===== config.mk =====
export PLATFORM = ihp-sg13g2
export DESIGN_NAME = spi_slave_rx
export DESIGN_NICKNAME = d
export VERILOG_FILES = /design/src/rtl/spi_slave_rx.sv
export SDC_FILE = /design/constraint.sdc
export NUM_CORES = 1
export LEC_CHECK = 0
export BUFFER_PORTS_ARGS = -buffer_cell sg13g2_buf_2
export CAP_MARGIN = 20
export CORE_MARGIN = 20
export CORE_UTILIZATION = 55
export CTS_CLUSTER_SIZE = 8
export DETAILED_ROUTE_END_ITERATION = 7
export GPL_TIMING_DRIVEN = 0
export PLACE_DENSITY = 0.78
export REMOVE_ABC_BUFFERS = 1
export SLEW_MARGIN = 20
export SYNTH_ARGS = -nofsm -noshare
export SYNTH_HDL_FRONTEND = slang
export SYNTH_SLANG_ARGS = --single-unit

===== constraint.sdc =====
create_clock -name clk -period 3.11 [get_ports clk]
set_input_delay 0.933 -clock clk [delete_from_list [all_inputs] [get_ports clk]]
set_output_delay 0.933 -clock clk [all_outputs]
set_load 0.01 [all_outputs]

===== src/rtl/spi_slave_rx.sv =====
// spi_slave_rx: SPI mode-0 (CPOL=0, CPHA=0) slave deserialiser.
// sclk, cs_n and mosi are oversampled in the clk domain. MSB-first words are
// assembled onto dout with a one-cycle done strobe. tx_data is shifted back
// on miso, one response word per received word.
// Interface timing: done and frame_err are single-cycle strobes with no
// back-pressure. A consumer must take dout in the cycle done is high, or
// before the next done. dout holds its value between strobes.
module spi_slave_rx #(
    parameter int DATA_W      = 8,
    parameter int SYNC_STAGES = 2
) (
    input  logic              clk,
    input  logic              rst,
    input  logic              sclk,
    input  logic              cs_n,
    input  logic              mosi,
    output logic              miso,
    input  logic [DATA_W-1:0] tx_data,
    output logic [DATA_W-1:0] dout,
    output logic              done,
    output logic              frame_err,
    output logic              busy,
    output logic [1:0]        state_dbg   // 0 = WAIT_CS, 1 = IDLE, 2 = SHIFT
);

    localparam int CNT_W = $clog2(DATA_W);
    localparam int FL_W  = $clog2(SYNC_STAGES + 2);
    localparam logic [CNT_W-1:0] LAST_BIT   = CNT_W'(DATA_W - 1);
    localparam logic [FL_W-1:0]  FLUSH_DONE = FL_W'(SYNC_STAGES + 1);

    typedef enum logic [1:0] {
        WAIT_CS = 2'd0,
        IDLE    = 2'd1,
        SHIFT   = 2'd2
    } state_t;

    state_t state, state_next;

    logic [SYNC_STAGES-1:0] sclk_sync, cs_sync, mosi_sync;
    logic                   sclk_prev, cs_prev;
    logic                   sclk_s, cs_s, mosi_s;
    logic                   sclk_rise, sclk_fall, cs_fall, cs_rise;

    logic [CNT_W-1:0]  bit_cnt;
    logic [DATA_W-1:0] rx_shift, tx_shift;
    logic              skip_fall;
    logic [FL_W-1:0]   flush_cnt;

    logic start_word, rise_step, fall_step, end_frame, word_last;

    assign sclk_s    = sclk_sync[SYNC_STAGES-1];
    assign cs_s      = cs_sync[SYNC_STAGES-1];
    assign mosi_s    = mosi_sync[SYNC_STAGES-1];
    assign sclk_rise = sclk_s & ~sclk_prev;
    assign sclk_fall = ~sclk_s & sclk_prev;
    assign cs_fall   = ~cs_s & cs_prev;
    assign cs_rise   = cs_s & ~cs_prev;

    assign busy      = (state == SHIFT);
    assign state_dbg = state;
    assign word_last = rise_step && (bit_cnt == LAST_BIT);

    // Synchronise the async SPI pins and keep one previous sample for edge detection
    always_ff @(posedge clk) begin
        if (rst) begin
            sclk_sync <= '1;
            cs_sync   <= '1;
            mosi_sync <= '0;
            sclk_prev <= 1'b1;
            cs_prev   <= 1'b1;
        end else begin
            sclk_sync <= {sclk_sync[SYNC_STAGES-2:0], sclk};
            cs_sync   <= {cs_sync[SYNC_STAGES-2:0], cs_n};
            mosi_sync <= {mosi_sync[SYNC_STAGES-2:0], mosi};
            sclk_prev <= sclk_s;
            cs_prev   <= cs_s;
        end
    end

    // State register
    always_ff @(posedge clk) begin
        if (rst) state <= WAIT_CS;
        else     state <= state_next;
    end

    // Next state and per-cycle datapath commands; cs_rise outranks sclk edges
    always_comb begin
        state_next = state;
        start_word = 1'b0;
        rise_step  = 1'b0;
        fall_step  = 1'b0;
        end_frame  = 1'b0;
        case (state)
            // The synchroniser's reset value of 1 is not a real observation
            // of cs_n. Leave only after the chain and prev flop have been
            // refilled from the pin and both show cs_n high.
            WAIT_CS: if (flush_cnt == FLUSH_DONE && cs_s && cs_prev) state_next = IDLE;
            IDLE: begin
                if (cs_fall) begin
                    state_next = SHIFT;
                    start_word = 1'b1;
                end
            end
            SHIFT: begin
                if (cs_rise) begin
                    state_next = IDLE;
                    end_frame  = 1'b1;
                end else if (sclk_rise) begin
                    rise_step = 1'b1;
                end else if (sclk_fall) begin
                    fall_step = 1'b1;
                end
            end
            default: state_next = WAIT_CS;
        endcase
    end

    // Shift registers, bit counter, miso and the done/frame_err strobes
    always_ff @(posedge clk) begin
        if (rst) begin
            bit_cnt   <= '0;
            rx_shift  <= '0;
            tx_shift  <= '0;
            dout      <= '0;
            miso      <= 1'b0;
            done      <= 1'b0;
            frame_err <= 1'b0;
            skip_fall <= 1'b0;
            flush_cnt <= '0;
        end else begin
            done      <= 1'b0;
            frame_err <= 1'b0;
            if (state == WAIT_CS && flush_cnt != FLUSH_DONE)
                flush_cnt <= flush_cnt + 1'b1;
            if (start_word) begin
                bit_cnt   <= '0;
                rx_shift  <= '0;
                tx_shift  <= tx_data;
                miso      <= tx_data[DATA_W-1];
                skip_fall <= 1'b0;
            end
            if (end_frame) begin
                // A word that is not finished is dropped; dout is left alone
                bit_cnt   <= '0;
                miso      <= 1'b0;
                skip_fall <= 1'b0;
                frame_err <= (bit_cnt != '0);
            end
            if (rise_step) begin
                rx_shift <= {rx_shift[DATA_W-2:0], mosi_s};
                if (word_last) begin
                    bit_cnt   <= '0;
                    dout      <= {rx_shift[DATA_W-2:0], mosi_s};
                    done      <= 1'b1;
                    tx_shift  <= tx_data;
                    miso      <= tx_data[DATA_W-1];
                    skip_fall <= 1'b1;
                end else begin
                    bit_cnt <= bit_cnt + 1'b1;
                end
            end
            if (fall_step) begin
                // miso already holds the new word's MSB after a reload
                if (skip_fall) begin
                    skip_fall <= 1'b0;
                end else begin
                    tx_shift <= tx_shift << 1;
                    miso     <= tx_shift[DATA_W-2];
                end
            end
        end
    end

endmodule


Yosys cells after proc, flatten, opt, wreduce, memory -nomap -nowiden
Index checks and enable logic that the tools add are counted.
{ "totals": {"input_bits": 13, "register_bits": 42, "word_cells": 86} }
{ "op_classes": {"n_mux": 39, "reduce_logical": 12, "n_eq_ne": 8, "bitwise_logic": 10, "n_addsub": 2} }
{ "op_table": {"columns": ["cell", "count"], "rows": [
  ["8-bit 2-to-1 mux", 5],
  ["1-bit 2-to-1 mux", 24],
  ["7-bit 2-to-1 mux", 2],
  ["3-bit 2-to-1 mux", 4],
  ["2-bit 2-to-1 mux", 3],
  ["2-bit != test (second input constant)", 3],
  ["1-bit inverter", 6],
  ["2-bit one-hot mux with 3 select lines", 1],
  ["3-bit nonzero test", 2],
  ["1-bit AND", 4],
  ["2-bit equality test (second input constant)", 2],
  ["1-bit logical AND", 4],
  ["2-bit OR reduction", 2],
  ["3-bit by 1-bit adder with 3-bit output (second input constant)", 1],
  ["3-bit equality test (second input constant)", 1],
  ["3-bit AND reduction", 1],
  ["2-bit by 1-bit adder with 2-bit output (second input constant)", 1],
  ["2-bit by 1-bit equality test with 1-bit output (second input constant)", 1],
  ["2-bit logical NOT", 1],
  ["2-bit by 1-bit != test with 1-bit output (second input constant)", 1],
  ["2-bit AND reduction", 1],
  ["2-bit nonzero test", 1]
]} }

Logic depth before layout (Yosys ltp)
Gate-level depths: netlist of the first run.
{ "depth": {"ltp_word": 10, "ltp_mapped": 7, "mapped_depth_nobuf": 5} }

Worst setup path before layout of the first run
OpenSTA, ideal clock, no wires.
{ "synth_timing": {"kind": "input -> register", "from": "input port rst", "to": "register cs_sync[1]", "setup_ns": 0.116, "path_slack_ns": 1.680, "arrival_ns": 1.314, "stages": 3, "cell_sequence": "buf_1 > buf_1 > or2_1"} }
{ "synth_rtl": {"columns": ["item", "line_no", "source"], "rows": [
  ["start: declaration", "13", "input logic rst,"],
  ["end signal: assignment", "73", "cs_sync <= {cs_sync[SYNC_STAGES-2:0], cs_n};"],
  ["end: declaration", "39", "logic [SYNC_STAGES-1:0] sclk_sync, cs_sync, mosi_sync;"]
]} }
No word-level cell between the ends.

Final worst setup path of the first run
{ "layout_timing": {"from": "register state[1] (netlist: state_dbg[1])", "to": "output port busy"} }
{ "layout_between": {"elab_chain_len": 1} }
{ "layout_rtl": {"columns": ["item", "line_no", "source"], "rows": [
  ["start: declaration", "37", "state_t state, state_next;"],
  ["start signal: assignment", "83", "else state <= state_next;"],
  ["2-bit equality test", "59", "assign busy = (state == SHIFT);"],
  ["end: declaration", "22", "output logic busy,"]
]} }
No other way between the ends.

==> results.sh, run 1 <==
export IMPL_status="finished clean"
export IMPL_tritoncts="built"
export IMPL_number_of_antenna_violations_at_the_first_check_in_global_routing=0
export IMPL_total_instance_count_after_detailed_placement=283
export IMPL_cts_resized=0
export IMPL_final_layout_size_suffix_gt1_frac=0.130
export IMPL_post_synth_top_area_cell="dfrbpq_1"
export IMPL_via_count_of_the_first_global_routing_pass=1701
export IMPL_hold_path_class="register to register"
export IMPL_max_slew_margin=0.854
export IMPL_detailed_place_hpwl_um=4740
export IMPL_critical_path_arrival_ns=0.99
export IMPL_floorplan_rows=20
export IMPL_worst_r2r_setup_slack_ns=1.33
export IMPL_clock_latency_on_the_worst_skew_pair_ns=0.22
export IMPL_synthMostInstantiatedCell="dfrbpq_1"
export IMPL_min_period_ns=1.92
export IMPL_antenna_left=0
export IMPL_critical_path_class="register to primary output"
export IMPL_globalRouteTotalUtil=0.0648
export IMPL_max_cap_violations=0
export IMPL_startpoint_type="register"
export IMPL_timing_worst_slew_pin_value_ns=0.366
export IMPL_final_instance_count_excl_fill=299
export IMPL_slew_viol_final=0
export IMPL_coreArea_um2=6130
export IMPL_die_h_um=121
export IMPL_rsz0062_at_grt="false"
export IMPL_dieArea_um2=14700
export IMPL_setup_worst_path_end_class="primary output"
export IMPL_post_synth_most_frequent_cells="dfrbpq_1 (41), nand2_1 (33), a21oi_1 (21)"
export IMPL_max_clock_freq_mhz=520
export IMPL_cts_post_setup_buffers_inserted=0
export IMPL_final_hold_viol_count=0
export IMPL_syn_inst=210
export IMPL_n_fill_cell=308
export IMPL_rr_endpoint="tx_shift[5]"
export IMPL_synthesis_yosys_warnings=1
export IMPL_drt_iter0_drc=137
export IMPL_vias_per_cell=5.51
export IMPL_wl_per_cell_um=20.8
export IMPL_critical_path_endpoint="busy"
export IMPL_clock_tree_buffer_depth=2
export IMPL_critical_path_max_fanout=8
export IMPL_crit_required_ns=2.18
export IMPL_power_density_nw_per_um2=227
export IMPL_maximum_vdd_drop_mv=3.27
export IMPL_post_route_period_util=0.618
export IMPL_tritoncts_num_sinks=41
export IMPL_crit_path_max_incr_delay_ns=0.28
export IMPL_postRouteWirelength_um=6220
export IMPL_dr_pass1_iters=4
export IMPL_grt_first_pass_wirelength_um=10400
export IMPL_crit_start="state_dbg[1]"
export IMPL_pin_count_of_the_biggest_net_entering_global_routing=9
export IMPL_cts_buffers_inserted=9
export IMPL_route_detailed_drc=0
export IMPL_num_antenna_cells=0
export IMPL_worst_clock_skew_ns=0.00439
export IMPL_hold_buffers=0
export IMPL_die_w_um=121
export IMPL_area_delta_synth_final_pct=19.5
export IMPL_critical_path_cell_chain="nand2b_2 > inv_4 > buf_1 > buf_2"
export IMPL_num_tap_cells=0
export IMPL_design_power_total_w=0.000986
export IMPL_routed_via_count=1647
export IMPL_gp_routability_congestion=0.481
export IMPL_critPathSlowestCell="dfrbpq_1"
export IMPL_setup_tns_ns=0
export IMPL_yosys_area_top_type_share=0.552
export IMPL_setup_viol_count_final=0
export IMPL_grt_overflow=0
export IMPL_place_port_buffers=26
export IMPL_io_pins=27
export IMPL_clock_root_buffer="buf_4"
export IMPL_synthesis_area_um2=3640
export IMPL_cellLeakagePower_nw=128
export IMPL_syn_mean_instance_area_um2=17.3
export IMPL_synth_seq_cells=41
export IMPL_clkTransAtPathRegs_ns=0.04
export IMPL_synth_top_cells_by_area="dfrbpq_1 (55%), nand2_1 (6.6%), a21oi_1 (5.2%)"
export IMPL_yosys_most_used_dff="dfrbpq_1"
export IMPL_drv_fanout=0
export IMPL_number_of_h_tree_levels=3
export IMPL_effective_utilization_at_floorplan=0.594
export IMPL_synth_seq_area_share=0.552
export IMPL_reg2reg_depth=9
export IMPL_fin_nets=307
export IMPL_r2r_start="state_dbg[1]"
export IMPL_synthDistinctLibCells=31
[critical path, delay by kind of cell, from the launching register on]
family | cells | cell delay, ns
AND/OR/NAND/NOR | 1 | 0.17
flip-flops | 1 | 0.28
buffers and inverters | 3 | 0.32
[registers in the layout, summed over array words and instances, names as in the netlist, 2 cells and up]
| name | flops |
|---|---|
| tx_shift | 7 |
| sclk_sync | 2 |
| state_dbg | 2 |
| dout | 8 |
| flush_cnt | 2 |
| cs_sync | 2 |
| mosi_sync | 2 |
| rx_shift | 7 |
| bit_cnt | 3 |
[how the worst min path moves through the flow]
stage,startpoint,end,cells after the start
2_1_floorplan,mosi_sync[0],mosi_sync[1],1
3_3_place_gp,mosi_sync[0],mosi_sync[1],1
3_5_place_dp,mosi_sync[0],mosi_sync[1],1
4_1_cts,mosi_sync[0],mosi_sync[1],1
5_1_grt,mosi_sync[0],mosi_sync[1],1
6_report,mosi_sync[0],mosi_sync[1],1
[through the flow]
step                hold WS [ns]  worst slack (ns)  area [µm²]   util
finish                     0.265              1.19        4350  0.709
detailed placement         0.255              1.35        4180  0.682
floorplan                  0.243              1.58        3790      -
global route               0.280              1.08        4350  0.709
CTS                        0.271              1.17        4350  0.709
global placement           0.250              1.15        4030  0.657
[kinds of logic (layout without fill, tap and decap cells)]
family,count (synthesis),count (layout),share of synthesized area
DFF,41,41,0.552
and+or+nand+nor,110,110,0.282
other,1,41,0.00199
muxes,2,2,0.00997
AOI/OAI and AO/OA,37,37,0.108
buffers and inverters,19,68,0.0468
[cell usage in the layout (no fill, tap or decap), types with 2 or more instances in the layout]
cell,Yosys,layout
a21o_1,2,2
a21oi_1,21,21
a221oi_1,9,9
and3_1,3,3
buf_1,8,21
buf_2,3,26
buf_4,2,9
dfrbpq_1,41,41
inv_1,4,11
mux2_1,2,2
nand2_1,33,33
nand2b_1,8,8
nand3_1,10,10
nand3b_1,9,9
nand4_1,7,7
nor2_1,5,5
nor2b_1,16,16
nor3_1,4,4
nor4_1,2,2
o21ai_1,4,4
or2_1,7,7
tiehi,1,41
[final cells by class]
class,count,area [µm²],share of cell area
tie cells,41,298,0.0684
flip-flops and latches,41,2010,0.462
clock buffers,9,131,0.0300
clock inverters,7,38.1,0.00876
multi-input cells,149,1460,0.334
repair buffers,47,388,0.0892
inverters,5,32.7,0.00751
[metal layers]
layer	share of wire	wire, µm	up-vias	track usage
Metal1	-	-	897	-
Metal2	0.56	3500	716	0.176
Metal3	0.41	2520	34	0.0935
Metal4	0.032	197	0	0
Metal5	0	0	-	0
[where the power goes]
group | total, W | switching (W) | internal [W]
clock | 0.000231 | 0.000118 | 0.000113
combinational | 0.0000371 | 0.0000211 | 0.0000161
sequential | 0.000718 | 0.00000408 | 0.000714
(Power assumes the default switching activity.)
==> inputs of run 2 (changes only) <==
Clock period 3.11 ns to 1.8 ns, I/O delays scaled along.
==> run 2 against run 1 <==
Critical path depth rose by 5. Count of clock-buffer cells in the layout did not move. Register-to-register slack got worse by 1.2 ns. Non-clock buffer count rose by 4. Sequential share of layout area fell by 0.30 points. Final area rose by 0.75%. Total power rose by 73%. Clock skew barely moved. Via count rose by 2.7%. Die area did not move. Sequential power rose by 73%. Clock power rose by 73%. Critical endpoint is now tx_shift[5]. Highest routed layer is now Metal5.
==> results.sh, run 2 (synthesized netlist as in run 1, its figures left out) <==
export IMPL_status="finished clean"
export IMPL_worst_clock_skew_ns=0.00443
export IMPL_r2r_start="state_dbg[0]"
export IMPL_grt_overflow=0
export IMPL_setup_worst_path_end_class="register"
export IMPL_die_w_um=121
export IMPL_setup_viol_count_final=0
export IMPL_critPathSlowestCell="dfrbpq_1"
export IMPL_wl_per_cell_um=20.8
export IMPL_pin_count_of_the_biggest_net_entering_global_routing=9
export IMPL_critical_path_cell_chain="nand2b_2 > inv_4 > buf_1 > nand4_1 > buf_2 > buf_1 > buf_1 > a221oi_1 > nand3b_1"
export IMPL_vias_per_cell=5.58
export IMPL_routed_via_count=1691
export IMPL_power_switching_w=0.000248
export IMPL_setup_tns_ns=0
export IMPL_reg2reg_depth=9
export IMPL_sequentialPowerShare=0.728
export IMPL_util_after_layout=0.715
export IMPL_grt_metal2_use=0.176
export IMPL_crit_buf_inv=5
export IMPL_rr_endpoint="tx_shift[5]"
export IMPL_postRouteWirelength_um=6310
export IMPL_timing_critical_path_depth=9
export IMPL_grt_busiest_layer="Metal2"
export IMPL_cellLeakagePower_nw=126
export IMPL_num_tap_cells=0
export IMPL_final_instance_count_excl_fill=303
export IMPL_num_antenna_cells=0
export IMPL_drt_iter0_drc=131
export IMPL_clock_tree_buffer_depth=2
export IMPL_p_int_w=0.00146
export IMPL_largest_register="dout"
export IMPL_crit_path_max_incr_delay_ns=0.23
export IMPL_max_slew_margin=0.856
export IMPL_min_period_ns=1.66
export IMPL_whs_path_depth=1
export IMPL_hold_path_class="register to register"
export IMPL_tritoncts_num_sinks=41
export IMPL_coreArea_um2=6130
export IMPL_worst_path_most_repeated_cell="buf_1"
export IMPL_final_layout_size_suffix_gt1_frac=0.135
export IMPL_place_port_buffers=26
export IMPL_power_clock_fraction=0.234
export IMPL_design_power_total_w=0.00170
export IMPL_drv_fanout=0
export IMPL_slew_viol_final=0
export IMPL_grtUsagemetal3=0.0935
export IMPL_detailed_place_hpwl_um=4740
export IMPL_metal4_routing_resource_usage_after_global_routing=0
export IMPL_critical_path_class="register to register"
export IMPL_critical_path_arrival_ns=1.77
export IMPL_startpoint_type="register"
export IMPL_final_cell_mix="tiehi (41), dfrbpq_1 (40), nand2_1 (33)"
export IMPL_timing_worst_slew_pin_value_ns=0.361
export IMPL_mostFrequentLayoutCell="tiehi"
export IMPL_min_delay_worst_endpoint="mosi_sync[1]"
export IMPL_final_hold_viol_count=0
export IMPL_total_instance_count_after_detailed_placement=283
export IMPL_critical_path_max_fanout=8
export IMPL_hold_buffers=0
export IMPL_fin_nets=311
export IMPL_number_of_h_tree_levels=3
export IMPL_top_regs="dout x8, rx_shift x7, tx_shift x7"
export IMPL_crit_required_ns=1.91
export IMPL_number_of_antenna_violations_at_the_first_check_in_global_routing=0
export IMPL_route_detailed_drc=0
export IMPL_dieArea_um2=14700
export IMPL_area_delta_synth_final_pct=20.4
export IMPL_hold_start="mosi_sync[0]"
export IMPL_gp_routability_congestion=0.481
export IMPL_effective_utilization_at_floorplan=0.594
export IMPL_globalRouteTotalUtil=0.0648
export IMPL_cp_top_family="buffers and inverters"
export IMPL_largest_register_ffs=8
export IMPL_clkTransAtPathRegs_ns=0.04
export IMPL_share_comb_of_total_power=0.038
export IMPL_max_clock_freq_mhz=602
export IMPL_dr_pass1_iters=4
export IMPL_clock_latency_on_the_worst_skew_pair_ns=0.23
export IMPL_floorplan_rows=20
export IMPL_switching_share=0.145
export IMPL_antenna_left=0
export IMPL_tritoncts="built"
export IMPL_rsz0062_at_grt="false"
export IMPL_maximum_vdd_drop_mv=5.68
export IMPL_die_h_um=121
export IMPL_post_route_period_util=0.924
export IMPL_cts_buffers_inserted=9
export IMPL_grt_first_pass_wirelength_um=10400
export IMPL_clock_root_buffer="buf_4"
export IMPL_n_fill_cell=306
export IMPL_power_density_nw_per_um2=389
export IMPL_worst_r2r_setup_slack_ns=0.14
export IMPL_io_pins=27
export IMPL_via_count_of_the_first_global_routing_pass=1701
export IMPL_max_cap_violations=0
run 2: changes by cell type in the layout (fill, tap and decap cells not counted):
cell | previous run | this run
buf_2 | 26 | 27
dfrbpq_2 | 0 | 1
dfrbpq_1 | 41 | 40
buf_1 | 21 | 24
run 2: how the worst max path moves through the flow:
| stage | slack [ns] | to | start |
|---|---|---|---|
| global placement | -0.16 | miso | state_dbg[1] |
| CTS | 0.03 | tx_shift[5] | state_dbg[1] |
| finish | 0.14 | tx_shift[5] | state_dbg[0] |
| global route | 0.02 | tx_shift[5] | state_dbg[0] |
| detailed placement | 0.04 | tx_shift[5] | state_dbg[1] |
| floorplan | 0.27 | miso | state_dbg[0] |
run 2: routing by layer:
metal,wire [µm],vias up,share of wire
Metal3,2540,37,0.40
Metal5,8,-,0.0013
Metal2,3580,746,0.57
Metal1,-,905,-
Metal4,182,3,0.029
run 2: through the flow:
step	setup WS, ns	cell area (µm²)	hold WS, ns
floorplan	0.269	3790	0.243
global placement	-0.163	4030	0.250
detailed placement	0.0426	4180	0.255
CTS	0.0279	4350	0.271
global route	0.0152	4380	0.280
finish	0.138	4380	0.265
run 2: cell type report:
cell class,instances,area (µm²),area share
clock buffer,9,131,0.0298
inverter,5,32.7,0.00745
multi-input combinational,149,1460,0.332
sequential,41,2010,0.459
timing repair buffer,51,419,0.0956
tie,41,298,0.0679
clock inverter,7,38.1,0.00869
run 2: repair_timing:
| item | CTS | global route |
|---|---|---|
| setup endpoints to repair | 0 | 5 |
| resized for setup | 0 | 2 |
| setup buffers | 0 | 4 |
run 2: power groups by stage:
stage	Sequential, W	Combinational (W)	Clock, W
after floorplan	0.00125	0.0000341	0
after global placement	0.00126	0.0000560	0
after detailed placement	0.00126	0.0000625	0
after CTS	0.00124	0.0000628	0.000413
after global routing	0.00124	0.0000729	0.000451
final	0.00124	0.0000646	0.000399
run 2: worst reg2reg max path: cells and delay by family, from the launching register on:
family	cells	stage delay (ns)
AO/OA/AOI/OAI	1	0.17
buffers and inverters	5	0.66
AND/OR/NAND/NOR	3	0.50
flip-flops	1	0.23
==> inputs of run 3 (changes only) <==
Settings changed: MAX_ROUTING_LAYER set to Metal4.
==> run 3 against run 2 <==
Non-clock buffer count unchanged. Maximum frequency about the same. Sequential share of layout area unchanged. Via count decreased by 0.12%. Global-route usage increased by 2.6 points. Sequential power about the same. First-iteration DRC count decreased by 3.1%. Clock power about the same. Final area unchanged. Clock skew about the same.
==> results.sh, run 3 (synthesized netlist as in run 1, its figures left out) <==
export IMPL_status="finished clean"
export IMPL_critical_path_arrival_ns=1.76
export IMPL_floorplan_rows=20
export IMPL_critical_path_max_fanout=8
export IMPL_detailed_place_hpwl_um=4740
export IMPL_coreArea_um2=6130
export IMPL_io_pins=27
export IMPL_grt_overflow=0
export IMPL_clkTransAtPathRegs_ns=0.04
export IMPL_clock_root_buffer="buf_4"
export IMPL_pin_count_of_the_biggest_net_entering_global_routing=9
export IMPL_post_route_period_util=0.923
export IMPL_setup_viol_count_final=0
export IMPL_mostFrequentLayoutCell="tiehi"
export IMPL_final_hold_viol_count=0
export IMPL_die_w_um=121
export IMPL_drv_fanout=0
export IMPL_final_cell_mix="tiehi (41), dfrbpq_1 (40), nand2_1 (33)"
export IMPL_min_period_ns=1.66
export IMPL_effective_utilization_at_floorplan=0.594
export IMPL_clock_latency_on_the_worst_skew_pair_ns=0.22
export IMPL_n_fill_cell=306
export IMPL_clock_tree_buffer_depth=2
export IMPL_rsz0062_at_grt="false"
export IMPL_top_regs="dout x8, rx_shift x7, tx_shift x7"
export IMPL_max_clock_freq_mhz=602
export IMPL_max_slew_margin=0.855
export IMPL_util_after_layout=0.715
export IMPL_slew_viol_final=0
export IMPL_worst_clock_skew_ns=0.00413
export IMPL_hold_buffers=0
export IMPL_cellLeakagePower_nw=126
export IMPL_cts_buffers_inserted=9
export IMPL_final_layout_size_suffix_gt1_frac=0.135
export IMPL_drt_iter0_drc=127
export IMPL_die_h_um=121
export IMPL_postRouteWirelength_um=6330
export IMPL_crit_required_ns=1.90
export IMPL_tritoncts_num_sinks=41
export IMPL_timing_worst_slew_pin_value_ns=0.364
export IMPL_num_tap_cells=0
export IMPL_startpoint_type="register"
export IMPL_wl_per_cell_um=20.9
export IMPL_area_delta_synth_final_pct=20.4
export IMPL_place_port_buffers=26
export IMPL_dieArea_um2=14700
export IMPL_gp_routability_congestion=0.592
export IMPL_max_cap_violations=0
export IMPL_number_of_antenna_violations_at_the_first_check_in_global_routing=0
export IMPL_setup_tns_ns=0
export IMPL_power_density_nw_per_um2=388
export IMPL_fin_nets=311
export IMPL_largest_register_ffs=8
export IMPL_tritoncts="built"
export IMPL_antenna_left=0
export IMPL_num_antenna_cells=0
export IMPL_dr_pass1_iters=4
export IMPL_number_of_h_tree_levels=3
export IMPL_maximum_vdd_drop_mv=5.62
export IMPL_route_detailed_drc=0
export IMPL_grt_first_pass_wirelength_um=10500
export IMPL_setup_worst_path_end_class="register"
export IMPL_globalRouteTotalUtil=0.0905
export IMPL_critical_path_class="register to register"
export IMPL_vias_per_cell=5.57
export IMPL_hold_path_class="register to register"
export IMPL_via_count_of_the_first_global_routing_pass=1718
export IMPL_largest_register="dout"
export IMPL_routed_via_count=1689
## run 3: cell counts in the layout (fill, tap and decap cells not counted)
No cell type changed its count.
## run 3: repair_timing
item / in CTS / in global routing
setup buffers: 0 / 4
hold endpoints to repair: 0 / 0
resized for setup: 0 / 2
endpoints found under the setup margin: 0 / 5
## run 3: critical path, stage by stage (launching register included)
cell      delay, ns
dfrbpq_1       0.22
nand2b_2       0.17
inv_4          0.04
buf_1          0.15
nand4_1        0.19
buf_2          0.17
buf_1          0.14
buf_1          0.16
a221oi_1       0.18
nand3b_1       0.11
## run 3: final cells by class
type / count / area [µm²] / share of cell area
multi-input combinational: 149 / 1460 / 0.332
clock inverter: 7 / 38.1 / 0.00869
sequential: 41 / 2010 / 0.459
inverter: 5 / 32.7 / 0.00745
timing repair buffer: 51 / 419 / 0.0956
clock buffer: 9 / 131 / 0.0298
tie: 41 / 298 / 0.0679
## run 3: per-layer routing
layer,track usage,vias up,share of wire,wire [µm]
Metal1,-,902,-,-
Metal2,0.177,743,0.56,3520
Metal3,0.0932,44,0.40,2530
Metal4,0,0,0.044,280
Metal5,-,-,0,0
## run 3: path summary, 6_finish.rpt
path	startpoint	endpoint	slack [ns]	cells past startpoint
setup / recovery	state_dbg[0]	tx_shift[5]	0.14	9
hold / removal	mosi_sync[0]	mosi_sync[1]	0.26	1
setup reg to reg	state_dbg[0]	tx_shift[5]	0.14	9
hold reg to reg	mosi_sync[0]	mosi_sync[1]	0.26	1
## run 3: report_power, final
part	switching (W)	total [W]	internal [W]
registers	0.00000704	0.00124	0.00123
clock network	0.000202	0.000397	0.000195
logic	0.0000365	0.0000645	0.0000279
## run 3: through the flow
| step | instance area [µm²] | instances | total power, W | setup slack (ns) | hold slack, ns |
|---|---|---|---|---|---|
| finish | 4380 | 303 | 0.00170 | 0.139 | 0.264 |
| CTS | 4350 | 299 | 0.00172 | 0.0279 | 0.271 |
| detailed placement | 4180 | 283 | 0.00132 | 0.0426 | 0.255 |
| global placement | 4030 | 262 | 0.00131 | -0.163 | 0.250 |
| global route | 4380 | 303 | 0.00176 | 0.0148 | 0.280 |
| floorplan | 3790 | 236 | 0.00129 | 0.269 | 0.243 |
